--- config.mk ---
export PLATFORM = ihp-sg13g2
export DESIGN_NAME = lin2log_converter
export DESIGN_NICKNAME = d
export VERILOG_FILES = /design/src/rtl/log_pkg.sv /design/src/rtl/log_lod.sv /design/src/rtl/lin2log_converter.sv
export SDC_FILE = /design/constraint.sdc
export NUM_CORES = 1
export LEC_CHECK = 0
export ABC_AREA = 1
export BUFFER_PORTS_ARGS = -buffer_cell sg13g2_buf_4
export CAP_MARGIN = 30
export CORE_MARGIN = 24
export CORE_UTILIZATION = 50
export CTS_BUF_LIST = sg13g2_buf_4 sg13g2_buf_8
export DETAILED_ROUTE_END_ITERATION = 8
export GPL_ROUTABILITY_DRIVEN = 0
export GPL_TIMING_DRIVEN = 0
export PLACE_DENSITY = 0.66
export SLEW_MARGIN = 15
export SYNTH_ARGS = -nofsm -noshare
export SYNTH_HDL_FRONTEND = slang
export SYNTH_SLANG_ARGS = --single-unit
--- constraint.sdc ---
create_clock -name clk -period 5.5 [get_ports clk]
set_input_delay 0.55 -clock clk [delete_from_list [all_inputs] [get_ports clk]]
set_output_delay 0.55 -clock clk [all_outputs]
set_load 0.01 [all_outputs]
--- src/rtl/log_pkg.sv ---
// Shared log-domain constants: Q-format widths and the 8-segment Mitchell correction table.
package log_pkg;

  localparam int FRAC_IN  = 12;
  localparam int FRAC_OUT = 12;
  localparam int LOG_W    = 17;

  // Mitchell error log2(1+x) - x at each segment midpoint, Q0.12
  function automatic logic [11:0] corr_lookup(input logic [2:0] seg);
    logic [11:0] c;
    case (seg)
      3'd0:    c = 12'd102;
      3'd1:    c = 12'd248;
      3'd2:    c = 12'd327;
      3'd3:    c = 12'd352;
      3'd4:    c = 12'd333;
      3'd5:    c = 12'd276;
      3'd6:    c = 12'd186;
      3'd7:    c = 12'd68;
      default: c = 12'd0;
    endcase
    return c;
  endfunction

endpackage

--- src/rtl/log_lod.sv ---
// Combinational leading-one detector: k is the index of the highest set bit of m.
module log_lod #(
  parameter int WIDTH = 16
) (
  input  logic [WIDTH-1:0]         m,
  output logic [$clog2(WIDTH)-1:0] k,
  output logic                     zero
);

  localparam int KW = $clog2(WIDTH);

  // Scan upward so the last set bit seen wins
  always_comb begin
    k    = '0;
    zero = (m == '0);
    for (int i = 0; i < WIDTH; i++) begin
      k = m[i] ? KW'(i) : k;
    end
  end

endmodule

--- src/rtl/lin2log_converter.sv ---
// Signed linear sample to sign/magnitude Q4.12 log2, three pipeline stages under one global stall.
module lin2log_converter
  import log_pkg::*;
#(
  parameter int WIDTH    = 16,
  parameter int FRAC_IN  = log_pkg::FRAC_IN,
  parameter int FRAC_OUT = log_pkg::FRAC_OUT
) (
  input  logic             clk,
  input  logic             rst,
  input  logic [WIDTH-1:0] in_data,
  input  logic             in_valid,
  output logic             in_ready,
  output logic [WIDTH:0]   log_out,
  output logic             log_valid,
  output logic             sign_out,
  output logic             out_valid,
  input  logic             out_ready
);

  localparam int KW = $clog2(WIDTH);
  localparam int OW = WIDTH + 1;
  localparam int SW = WIDTH + 2;

  logic                  adv;
  logic                  v1, v2;
  logic                  s1_sign, s2_sign, s2_zero;
  logic [WIDTH-1:0]      s1_mag, mag;
  logic [KW-1:0]         lod_k, shamt;
  logic                  lod_zero;
  logic [WIDTH-1:0]      norm;
  logic [FRAC_OUT-1:0]   frac, s2_f;
  logic signed [KW:0]    expo, s2_e;
  logic [11:0]           corr;
  logic signed [SW-1:0]  sum;
  logic [OW-1:0]         sat;

  assign adv      = ~out_valid | out_ready;
  assign in_ready = adv;

  // S1: two's-complement magnitude; the most negative input maps to 2^(WIDTH-1) unsigned
  assign mag = in_data[WIDTH-1] ? (~in_data + {{(WIDTH-1){1'b0}}, 1'b1}) : in_data;

  log_lod #(.WIDTH(WIDTH)) u_lod (
    .m    (s1_mag),
    .k    (lod_k),
    .zero (lod_zero)
  );

  // S2: normalise to the MSB; the cast drops the leading one, leaving the fraction
  assign shamt = KW'(WIDTH - 1) - lod_k;
  assign norm  = s1_mag << shamt;
  assign frac  = FRAC_OUT'(norm >> (WIDTH - 1 - FRAC_OUT));
  assign expo  = $signed({1'b0, lod_k}) - $signed((KW + 1)'(FRAC_IN));

  // S3: Mitchell estimate plus segment correction, saturated to the output range
  assign corr = (s2_f == '0) ? 12'd0 : corr_lookup(s2_f[FRAC_OUT-1 -: 3]);
  assign sum  = (SW'(s2_e) <<< FRAC_OUT)
              + $signed(SW'({1'b0, s2_f}))
              + $signed(SW'({1'b0, corr}));
  assign sat  = (sum[SW-1] != sum[SW-2])
              ? (sum[SW-1] ? {1'b1, {(OW-1){1'b0}}} : {1'b0, {(OW-1){1'b1}}})
              : sum[OW-1:0];

  // Pipeline registers: all stages advance together or hold together
  always_ff @(posedge clk) begin
    if (!rst) begin
      v1        <= 1'b0;
      s1_sign   <= 1'b0;
      s1_mag    <= '0;
      v2        <= 1'b0;
      s2_sign   <= 1'b0;
      s2_zero   <= 1'b0;
      s2_e      <= '0;
      s2_f      <= '0;
      out_valid <= 1'b0;
      sign_out  <= 1'b0;
      log_valid <= 1'b0;
      log_out   <= '0;
    end else if (adv) begin
      v1        <= in_valid;
      s1_sign   <= in_data[WIDTH-1];
      s1_mag    <= mag;
      v2        <= v1;
      s2_sign   <= s1_sign;
      s2_zero   <= lod_zero;
      s2_e      <= expo;
      s2_f      <= frac;
      out_valid <= v2;
      sign_out  <= s2_sign;
      log_valid <= ~s2_zero;
      log_out   <= s2_zero ? '0 : sat;
    end
  end

endmodule

==> impl_summary.md, run 1 <==
Finish
The end-of-flow core utilization is 0.629. Compared with the post-synthesis result, the final layout area differs by 21.6%. The layout filler cell count is 845. The total number of nets in the final design is 737. The number of antenna cells inserted is 0. The fraction of layout cells with a size suffix above 1 is 0.165.

Floorplanning
The number of well taps is 0. For this configuration, the core starts out at a cell density of 0.517. The width of the die is 173 um.

The die covers 0.0298 mm^2. In this run the count of I/O pins placed on the die edge is 41. The total number of placement rows is 32.

The core area is approximately 0.015 mm^2. The height of the die is 173 um.

Synthesis
The share of synthesized area in the top cell type comes to 0.422. The post-synthesis area per instance is 13.7 um^2. The biggest area contributor in the post-synthesis netlist is sg13g2_dfrbpq_1. The prevailing post-synth register cell is sg13g2_dfrbpq_1. The part of the Yosys area used for sequential elements is 0.422. Summing every instance area after synthesis gives 0.00777 mm^2.

After synthesis the netlist holds a flip-flop and latch count of 67. The synthesized netlist contains 32 unique library cells. By area the synthesized netlist is led by sg13g2_dfrbpq_1, sg13g2_nand2_1, sg13g2_a21oi_1. For this run, the number of Yosys warnings is 1.

The cell count after synthesis came out at 568.

STA
Based on the critical path, the design can be clocked at up to 0.375 GHz. In the post-route analysis, the smallest setup slack over all paths is between 2 and 3 ns. The final number of setup-violating endpoints is 0.

The worst clock skew on the final layout is 0.00573 ns. In the finished design, the share of the clock period the worst path needs comes to 0.485. The worst path in the final design needs a cycle of 2.67 ns, including I/O delays and setup.

The worst hold slack is roughly 0.29 ns. Setup repair after global routing left no endpoint under its margin. The final total negative setup slack is 0 ns. The max-fanout violation count came to 1. The max-slew violation count came to 0. The number of hold violations in the final report was 0. The slew at the pin closest to its max-slew limit is 0.360 ns. The relative slew slack is 0.856.

Clock network
The total number of H-tree levels is 4. The post-cts repair resize count is 0. After clock tree synthesis, the clock-pin slew on the worst setup and hold paths is 0.03 ns. TritonCTS built the clock tree. The clock tree root driver cell is sg13g2_buf_4. The CTS buffer count is 17. The insertion delay of the later-clocked pin in the worst-skew pair is 0.34 ns. The number of setup buffers added after CTS is 0. Clock tree synthesis found a total of 67 sinks. The clock tree buffer depth is 2. For this design, the CTS-stage hold fixing added 0 buffers.

Placed design
At the placement stage, the worst setup path has a slack of 2.85 ns. The half-perimeter wire length after placement is approximately 13000 um. The number of I/O port buffers is 38.

Critical path
The endpoint type of the worst setup path is a register. The largest fanout on the critical path is 8. The worst setup path is of the register to register kind.

The kind of start point of the critical path is a register. The required time of the worst setup path is roughly 5.7 ns. The depth of the most critical reg-to-reg path is 24.

Data arrives at the worst endpoint at 2.87 ns. The launch instance of the worst register-to-register path is s2_f[9]. The critical path starts at s2_f[9].

Worst hold path
The worst hold path belongs to the class register to register. The startpoint of the lowest-slack hold path is v1. The cell depth of the worst hold path is 2.

Drt
The sum of Metal4 wire segment lengths after detailed routing is about 500 um. Using the TritonRoute via totals, the vias-per-cell ratio works out to 5.55. The post-detailed-route DRC marker count is 0. The number of DRC violations after detailed-routing iteration 0 is 268. After detailed routing, the total wire length is 15800 um.

The pre-antenna-repair detailed-routing pass consisted of 5 iterations. After detailed routing, the wire length on Metal2 is roughly 8100 um. The residual antenna-violating net count after detailed routing is 0. The total length of routed Metal3 wires is between 7000 and 8000 um. Summing over every cut layer, the via total after detailed routing is 4037.

Dividing the detail-routed wire length by the instance count gives 21.7 um.

Status
The final reports fail on max-fanout violations. The run finished, with violations left.

Global route
The number of antenna violations at the first check in global routing is 0. For this run the aggregate overflow at the end of global routing stands at 0. The first global-routing pass estimated ~26000 um of wire.

The global router's overall resource usage is 0.0761. Entering global routing, the biggest net connects 17 pins. The number of global-route vias before repair was 4065.

Power
The power density over the cells is roughly 170 mW/mm^2. The leakage power summed over all cells is 396 nW. The completed layout was analyzed and its total power is roughly 1.6 mW. IR analysis of the VDD net gives a maximum drop of ~0.0030 V.

Job
The total of max-cap violations is 0.
==> cells in the mapped netlist, types with 4 or more instances <==
master / instances
sg13g2_buf_8: 4
sg13g2_nand2_2: 35
sg13g2_nand2b_1: 8
sg13g2_nor2_1: 33
sg13g2_nand3_1: 39
sg13g2_buf_1: 20
sg13g2_inv_2: 5
sg13g2_xor2_1: 6
sg13g2_inv_1: 49
sg13g2_o21ai_1: 48
sg13g2_a21o_1: 6
sg13g2_nor2b_1: 5
sg13g2_xnor2_1: 19
sg13g2_dfrbpq_1: 67
sg13g2_a21oi_1: 74
sg13g2_nand2_1: 110
sg13g2_nor2_2: 5
sg13g2_a21oi_2: 10
sg13g2_nand4_1: 5
==> stage by stage <==
| stage | cell area, um^2 | std cells |
|---|---|---|
| CTS | 9460 | 728 |
| finish | 9460 | 728 |
| floorplan | 8250 | 634 |
| global placement | 8810 | 672 |
| global route | 9460 | 728 |
| detailed placement | 8990 | 698 |
==> path summary, 6_finish.rpt <==
| check | endpoint | slack [ns] |
|---|---|---|
| hold reg to reg | v1 | 0.29 |
| setup / recovery | log_out[4] | 2.83 |
| hold / removal | v1 | 0.29 |
| setup reg to reg | log_out[4] | 2.83 |
==> kinds of logic (layout without fill, tap and decap cells) <==
| logic type | Yosys count | count (layout) | share of synthesized area |
|---|---|---|---|
| xor gates and xnor gates | 25 | 25 | 0.0467 |
| AOI/OAI and AO/OA | 141 | 141 | 0.176 |
| buffers and inverters | 83 | 177 | 0.0817 |
| other | 1 | 67 | 0.000933 |
| DFF | 67 | 67 | 0.422 |
| and+or+nand+nor | 251 | 251 | 0.273 |
==> critical path: stages (launching register included) <==
cell             delay [ns]
sg13g2_dfrbpq_1        0.24
sg13g2_inv_2           0.06
sg13g2_nand2_2         0.04
sg13g2_nor2_2          0.03
sg13g2_nand2_2         0.04
sg13g2_buf_1           0.17
sg13g2_nand2_2         0.08
sg13g2_nand2_2         0.04
sg13g2_nand3_1         0.13
sg13g2_nand2_2         0.06
sg13g2_nand3_1         0.14
sg13g2_nand2_2         0.06
sg13g2_nand3_1         0.09
sg13g2_nand2_2         0.06
sg13g2_nand2_2         0.05
sg13g2_nand2_2         0.05
sg13g2_nand4_1         0.27
sg13g2_nor3_2          0.18
sg13g2_nand4_1         0.14
sg13g2_buf_4           0.14
sg13g2_buf_16          0.08
sg13g2_buf_1           0.18
sg13g2_nand2_2         0.08
sg13g2_nand2_2         0.05
sg13g2_a21oi_2         0.06
==> layout by cell type, fill, tap and decap left out, types with 2 or more instances in the layout <==
master           Yosys  final
sg13g2_a21oi_1      74     74
sg13g2_nor3_1        3      3
sg13g2_inv_2         5      5
sg13g2_nor2b_1       5      5
sg13g2_buf_2         2      2
sg13g2_buf_8         4     20
sg13g2_nor4_1        3      3
sg13g2_o21ai_1      48     48
sg13g2_xor2_1        6      6
sg13g2_nor2_1       33     33
sg13g2_nand2_1     110    110
sg13g2_dfrbpq_1     67     67
sg13g2_tiehi         1     67
sg13g2_nand3_1      39     39
sg13g2_buf_1        20     46
sg13g2_a21o_1        6      6
sg13g2_a221oi_1      2      2
sg13g2_buf_4         2     41
sg13g2_nor2_2        5      5
sg13g2_inv_1        49     62
sg13g2_xnor2_1      19     19
sg13g2_nand2b_1      8      8
sg13g2_nand2_2      35     35
sg13g2_nand4_1       5      5
sg13g2_a21oi_2      10     10
==> layout make-up <==
class	instances	area (um^2)	area share
Tie cell	67	486	0.0514
Sequential cell	67	3280	0.347
Clock inverter	13	70.8	0.00748
Multi-Input combinational cell	417	3850	0.407
Clock buffer	17	392	0.0414
Buffer	29	332	0.0351
Inverter	54	303	0.0320
Timing Repair Buffer	64	740	0.0783
==> where the power goes <==
group	total, mW	internal, mW	switching [mW]
clock	0.374	0.226	0.148
combinational	0.402	0.172	0.230
sequential	0.808	0.769	0.0384
==> metal layers <==
metal / GRT usage / up-vias / share of wire
Metal1: - / 2156 / -
Metal2: 0.188 / 1777 / 0.51
Metal3: 0.123 / 101 / 0.46
Metal4: 0.000306 / 3 / 0.032
Metal5: 0 / - / 0.0012
Note: power is estimated with default switching activity, not from simulation.
==> inputs of run 2 (changes only) <==
Settings changed: PLACE_DENSITY 0.66 to 0.69.
Clock period 5.5 ns to 2.15 ns, I/O delays scaled along.
==> impl_summary.md, run 2 (synthesis gave the netlist of run 1 again) <==
Power
The total power of the final layout is 4.21 mW (+170%). The worst-case vdd ir drop is 0.0108 V (+260%). The leakage power summed over all cells is 370 nW (-6.4%). The power density over the cells was 418 mW/mm^2 (+150%).

Critical path
The slowest stage of the critical path is the sg13g2_dfrbpq_2 cell. The largest fanout on the critical path was 8 (unchanged). The library cell appearing most often on the critical path is sg13g2_o21ai_1.

The delay of the slowest critical-path stage was 0.21 ns (-0.06 ns). The depth of the most critical reg-to-reg path is 17 (-29%). The critical path startpoint is s1_mag[1]. The startpoint-to-endpoint class of the critical path is register to register.

The launch instance of the worst register-to-register path is s1_mag[1]. The required time of the worst setup path is 2.37 ns (-3.34 ns). STA classifies the critical path endpoint as a register. Walking the worst path, the cells encountered are inv_4, o21ai_1, a21oi_1, o21ai_1, a221oi_1, o21ai_1, nand2_2, buf_8, buf_16, o21ai_1, nand2_1, nand3_1, nand3_1, nand2_1, nand2_2, xnor2_1, and2_1.

The kind of start point of the critical path is a register. The arrival time at the worst endpoint was 2.33 ns (-0.54 ns). The setup slack of the most critical reg-to-reg path is 0.05 ns (-2.78 ns).

STA
The relative slew slack is 0.840 (-0.0169). The number of hold violations in the final report was 0 (unchanged). The timing-limited maximum frequency is 0.476 GHz (+27%).

The final number of setup-violating endpoints came to 0 (unchanged). The max-fanout violation count is 1 (unchanged). The minimum period implied by the final worst setup slack came to 2.10 ns (-0.566 ns). The slew at the pin closest to its max-slew limit was 0.402 ns (+0.0423 ns). The max-slew violation count is 0 (unchanged). The ratio of final minimum period to clock period was 0.978 (+0.493). Setup repair after global routing could not meet its margin everywhere. The worst path setup slack after routing came to 0.0473 ns (-2.78 ns). The worst clock skew on the final layout is 0.00393 ns (-0.00180 ns).

Finish
The layout filler cell count was 799 (-5.4%). The layout overhead on the synthesized area is 29.5%. The most frequent standard cell in the layout excluding fill and tap cells is sg13g2_nand2_1. The total number of nets in the final design is 778 (+5.6%).

The fraction of layout cells with a size suffix above 1 is 0.221 (+0.0562). The number of antenna cells inserted is 0 (unchanged). The library cells used most frequently in the layout, excluding fill and tap cells, are sg13g2_nand2_1, sg13g2_buf_1, sg13g2_a21oi_1.

Floorplanning
The width of the die was 173 um (unchanged). The number of well taps is 0 (unchanged). The starting utilization of the core area is 0.517 (unchanged). The height of the die is 173 um (unchanged). The area of the die is 0.0298 mm^2 (unchanged). The core area is 0.0150 mm^2 (unchanged). The total number of placement rows came to 32 (unchanged). The top-level I/O count is 41 (unchanged).

Clock network
The clock tree buffer depth is 2 (unchanged). The sink count of the clock tree is 67 (unchanged). The total number of H-tree levels is 4 (unchanged). TritonCTS built the clock tree.

The insertion delay of the later-clocked pin in the worst-skew pair is 0.34 ns (about the same). The count of hold buffers inserted by post-cts repair came to 0 (unchanged). The clock-pin slew on the worst setup and hold paths was 0.03 ns (about the same). The tree is rooted in a sg13g2_buf_4. The CTS buffer count came to 17 (unchanged).

Global route
The number of global-route vias before repair came to 4233 (+4.1%). The maximum number of pins on one net before global-route repair is 17 (unchanged). The first-pass GRT wire length is 25600 um (-0.11%). The global router's overall resource usage was 0.0755 (-0.000572).

The number of antenna violations at the first check in global routing came to 0 (unchanged). The total overflow reported by the global router is 0 (unchanged).

Status
The flow ran to the end, but the final reports show violations. The checks that failed: max-fanout violations.

Placed design
The worst-case setup slack after placement was -0.484 ns (-3.34 ns). The number of I/O port buffers is 38 (unchanged). The half-perimeter wire length after placement is 12600 um (-2.4%).

Drt
The number of DRC violations after detailed-routing iteration 0 was 302 (+13%). The number of detailed-route iterations in the first pass was 4 (-1). The residual antenna-violating net count after detailed routing was 0 (unchanged).

The routed via count is 4324 (+7.1%). The total wire length after detailed routing is 16900 um (+6.8%). The post-detailed-route DRC marker count came to 0 (unchanged).

The detail-routed net length per standard cell is 22.0 um (+1.1%). The routed via count divided by cell count is 5.62 (+1.4%).

Worst hold path
The path category of the worst min-delay check is primary input to register. The cell depth of the worst hold path is 3 (+1). The path with the worst hold slack has its endpoint at s2_e[2].

The startpoint identified for the worst hold timing path is rst.

Job
The total of max-cap violations is 0 (unchanged).
run 2: changes by cell type in the layout (fill, tap and decap cells not counted), sizes merged:
| cell | delta |
|---|---|
| buf | +41 |
run 2: per-stage QoR:
| step | cell area, um^2 | util | std cells | TNS [ns] | hold WS, ns |
|---|---|---|---|---|---|
| after floorplan | 8250 | - | 634 | 0 | 0.267 |
| final | 10100 | 0.669 | 769 | 0 | 0.0512 |
| after global placement | 8810 | 0.586 | 672 | -1.01 | 0.278 |
| after CTS | 9600 | 0.639 | 740 | 0 | 0.0465 |
| after global routing | 10100 | 0.669 | 769 | -1.63 | 0.0386 |
| after detailed placement | 8990 | 0.598 | 698 | -6.60 | 0.291 |
run 2: report_power, final:
group | switching (mW) | internal [mW] | total (mW)
Combinational | 0.644 | 0.535 | 1.18
Sequential | 0.0937 | 1.98 | 2.07
Clock | 0.380 | 0.579 | 0.959
run 2: how the worst max path moves through the flow:
| stage | end | slack (ns) | cells past startpoint |
|---|---|---|---|
| finish | register | 0.05 | 17 |
| global route | register | -0.10 | 19 |
| CTS | log_out[5] | 0.002 | 25 |
| detailed placement | log_out[5] | -0.48 | 24 |
| global placement | log_out[5] | -0.1 | 22 |
| floorplan | log_out[4] | 0.25 | 22 |
run 2: repair_timing:
item,CTS,global route
pin swaps,7,19
setup buffers,12,30
resized for setup,20,44
setup endpoints to repair,27,28
run 2: layer usage:
layer   wire length (um)  share of wire  vias to the layer above  global-route usage
Metal5                21         0.0012                        -                   0
Metal4               970          0.057                        5             0.00398
Metal3              6920           0.41                      158               0.116
Metal2              8980           0.53                     1919               0.191
Metal1                 -              -                     2242                   -
run 2: area by class of cell:
class	instances	area, um^2	share of cell area
clock buffer	17	392	0.0389
tie	67	486	0.0483
sequential	67	3310	0.328
buffer	28	347	0.0344
timing repair buffer	106	1220	0.121
inverter	54	316	0.0314
clock inverter	13	70.8	0.00703
multi-input combinational	417	3930	0.390
run 2: critical path: cells and delay by family, from the launching register on:
kind / cells / cell delay, ns
DFF: 1 / 0.21
xor gates and xnor gates: 1 / 0.13
buffers and inverters: 3 / 0.23
AOI/OAI and AO/OA: 6 / 0.71
and+or+nand+nor: 7 / 0.72
==> inputs of run 3 (changes only) <==
Settings changed: CORE_MARGIN 24 to 20, SETUP_SLACK_MARGIN from default to 0.4.
==> impl_summary.md, run 3 (synthesis gave the netlist of run 1 again) <==
Drt
The total wire length after detailed routing is 20000 um (+19%). The detail-routed net length per standard cell is 22.6 um (+2.8%). The number of DRC violations after detailed-routing iteration 0 was 310 (+2.6%).

The total length of routed Metal3 wires came to 8080 um (+17%). The routed via count was 4952 (+15%). The sum of Metal4 wire segment lengths after detailed routing is 1580 um (+62%).

The number of detailed-route iterations in the first pass is 5 (+1). The total routed wire length on the Metal2 layer is 10300 um (+15%). The routed via count divided by cell count is 5.58 (-0.82%).

The residual antenna-violating net count after detailed routing is 0 (unchanged). The post-detailed-route DRC marker count is 0 (unchanged).

Clock network
The clock tree buffer depth is 2 (unchanged). The clock-pin slew on the worst setup and hold paths is 0.04 ns (about the same). The CTS buffer count was 17 (unchanged). The TritonCTS clock tree is built. The clock tree root driver cell is sg13g2_buf_4.

The total number of H-tree levels is 4 (unchanged). The insertion delay of the later-clocked pin in the worst-skew pair is 0.34 ns (about the same). The sink count of the clock tree is 67 (unchanged). The count of hold buffers inserted by post-cts repair came to 0 (unchanged).

STA
The slew at the pin closest to its max-slew limit came to 0.355 ns (-0.0471 ns). The number of hold violations in the final report is 0 (unchanged). The minimum period implied by the final worst setup slack is 2.30 ns (+0.193 ns).

The worst path setup slack after routing was -0.145 ns (-0.193 ns). The relative slew slack was 0.858 (+0.0188). The timing-limited maximum frequency is 0.436 GHz (-8.4%). The final total negative setup slack is -1.37 ns (-1.37 ns). The worst hold slack is 0.0838 ns (+0.0326 ns). The max-fanout violation count came to 1 (unchanged). The worst clock skew on the final layout came to 0.00491 ns (+0.000984 ns). Setup repair after global routing could not meet its margin everywhere. The final number of setup-violating endpoints was 21 (+21). The ratio of final minimum period to clock period was 1.07 (+0.0896). The max-slew violation count is 0 (unchanged).

Critical path
The critical path is of the register to register type. The arrival time at the worst endpoint is 2.50 ns (+0.17 ns). The endpoint type of the worst setup path is a register. The setup slack of the most critical reg-to-reg path is -0.15 ns (-0.19 ns).

STA classifies the critical path startpoint as a register. The cell with the biggest individual delay on the critical path is sg13g2_dfrbpq_2. The delay of the slowest critical-path stage is 0.19 ns (-0.02 ns). The largest fanout on the critical path is 5 (-3). The library cell appearing most often on the critical path is sg13g2_buf_1. The required time of the worst setup path is 2.36 ns (about the same).

Global route
The number of global-route vias before repair is 4678 (+11%). The total overflow reported by the global router is 0 (unchanged). The first-pass GRT wire length is 29300 um (+15%). The routing usage on Metal2 is 0.246 (+0.0545). The global router's overall resource usage is 0.0961 (+0.0206).

The global routing Metal4 resource utilization is 0.00765 (+0.00366). The busiest layer in global routing is Metal2. The number of antenna violations at the first check in global routing is 0 (unchanged). The routing usage on Metal3 is 0.144 (+0.0280). The maximum number of pins on one net before global-route repair is 17 (unchanged).

Floorplanning
The total number of placement rows is 32 (unchanged). The core area is 0.0150 mm^2 (unchanged). The height of the die is 165 um (-4.6%). The width of the die is 165 um (-4.6%). The number of well taps is 0 (unchanged). The area of the die is 0.0271 mm^2 (-9.1%). The starting utilization of the core area is 0.517 (unchanged).

The top-level I/O count is 41 (unchanged).

Finish
The layout filler cell count is 665 (-17%). The most frequent standard cell in the layout excluding fill and tap cells is sg13g2_buf_1. The number of antenna cells inserted was 0 (unchanged).

The area of the multi-input gates is 0.00410 mm^2 (+4.2%). The count of placed standard cells in the final layout, fillers left out is 888 (+15%). The fraction of layout cells with a size suffix above 1 is 0.267 (+0.0458). The register area is 0.00331 mm^2 (+0.11%). In the layout the commonest cells are sg13g2_buf_1, sg13g2_nand2_1, sg13g2_nand2_2.

The total number of nets in the final design is 895 (+15%). The layout overhead on the synthesized area is 44.4%.

Status
The final reports fail on max-fanout violations, negative setup slack. The flow ran to the end, but the final reports show violations.

Placed design
The number of I/O port buffers is 38 (unchanged). The placed cell count was 698 (unchanged). The half-perimeter wire length after placement is 12300 um (-1.9%).

Power
The leakage power summed over all cells is 327 nW (-12%). The total power of the final layout was 4.58 mW (+8.8%). The power density over the cells is 408 mW/mm^2 (-2.5%).

The worst-case vdd ir drop is 0.00551 V (-49%).

Job
The total of max-cap violations was 0 (unchanged).

Worst hold path
The path category of the worst min-delay check is primary input to register.
==> run 3: cell types whose count changed in the layout (fill, tap and decap cells not counted), moves of 3 or more <==
cell,previous run,this run
sg13g2_a21oi_1,69,59
sg13g2_a21oi_2,15,25
sg13g2_buf_1,74,169
sg13g2_buf_2,7,22
sg13g2_buf_4,42,46
sg13g2_buf_8,24,27
sg13g2_inv_4,1,4
sg13g2_nand2_1,98,73
sg13g2_nand2_2,47,72
sg13g2_nor2_1,31,28
sg13g2_nor2_2,7,10
==> run 3: where the power goes <==
part	switching, mW	total [mW]	internal, mW
logic	0.821	1.53	0.711
registers	0.0868	2.06	1.98
clock network	0.399	0.982	0.582
==> run 3: worst paths after layout <==
check | start | to | cells after the start
min reg2reg | v1 | v1 | 2
max | s2_f[2] | log_out[5] | 29
max reg2reg | s2_f[2] | log_out[5] | 29
min | rst | s2_e[0] | 3
==> run 3: layout make-up <==
| type | instances | area share |
|---|---|---|
| Clock inverter | 15 | 0.00727 |
| Buffer | 29 | 0.0326 |
| Inverter | 54 | 0.0305 |
| Clock buffer | 17 | 0.0349 |
| Sequential cell | 67 | 0.295 |
| Timing Repair Buffer | 222 | 0.192 |
| Multi-Input combinational cell | 417 | 0.365 |
| Tie cell | 67 | 0.0433 |
==> run 3: metal layers <==
metal | vias to the layer above | part of all wire
Metal2 | 2203 | 0.51
Metal3 | 255 | 0.40
Metal4 | 12 | 0.079
Metal5 | - | 0.0039
Metal1 | 2482 | -
==> run 3: worst max-delay path: cells and delay by family (launching register included) <==
family	cells	cell delay, ns
buf+inv	16	1.16
simple gates	11	0.67
flops	1	0.19
xor+xnor	1	0.09
compound gates	1	0.05
==> run 3: repair_timing <==
item                       in CTS  in global routing
resized for setup              66                 65
pin swaps                      35                 48
setup buffers                 130                 28
setup endpoints to repair      41                 39
==> run 3: through the flow <==
step / setup WS (ns) / instance area (um^2) / util
final: -0.145 / 11200 / 0.747
after global routing: -0.310 / 11200 / 0.747
after CTS: 0.0495 / 10700 / 0.714
after detailed placement: -0.416 / 9010 / 0.599
after global placement: -0.00301 / 8820 / 0.587
after floorplan: 0.280 / 8270 / -
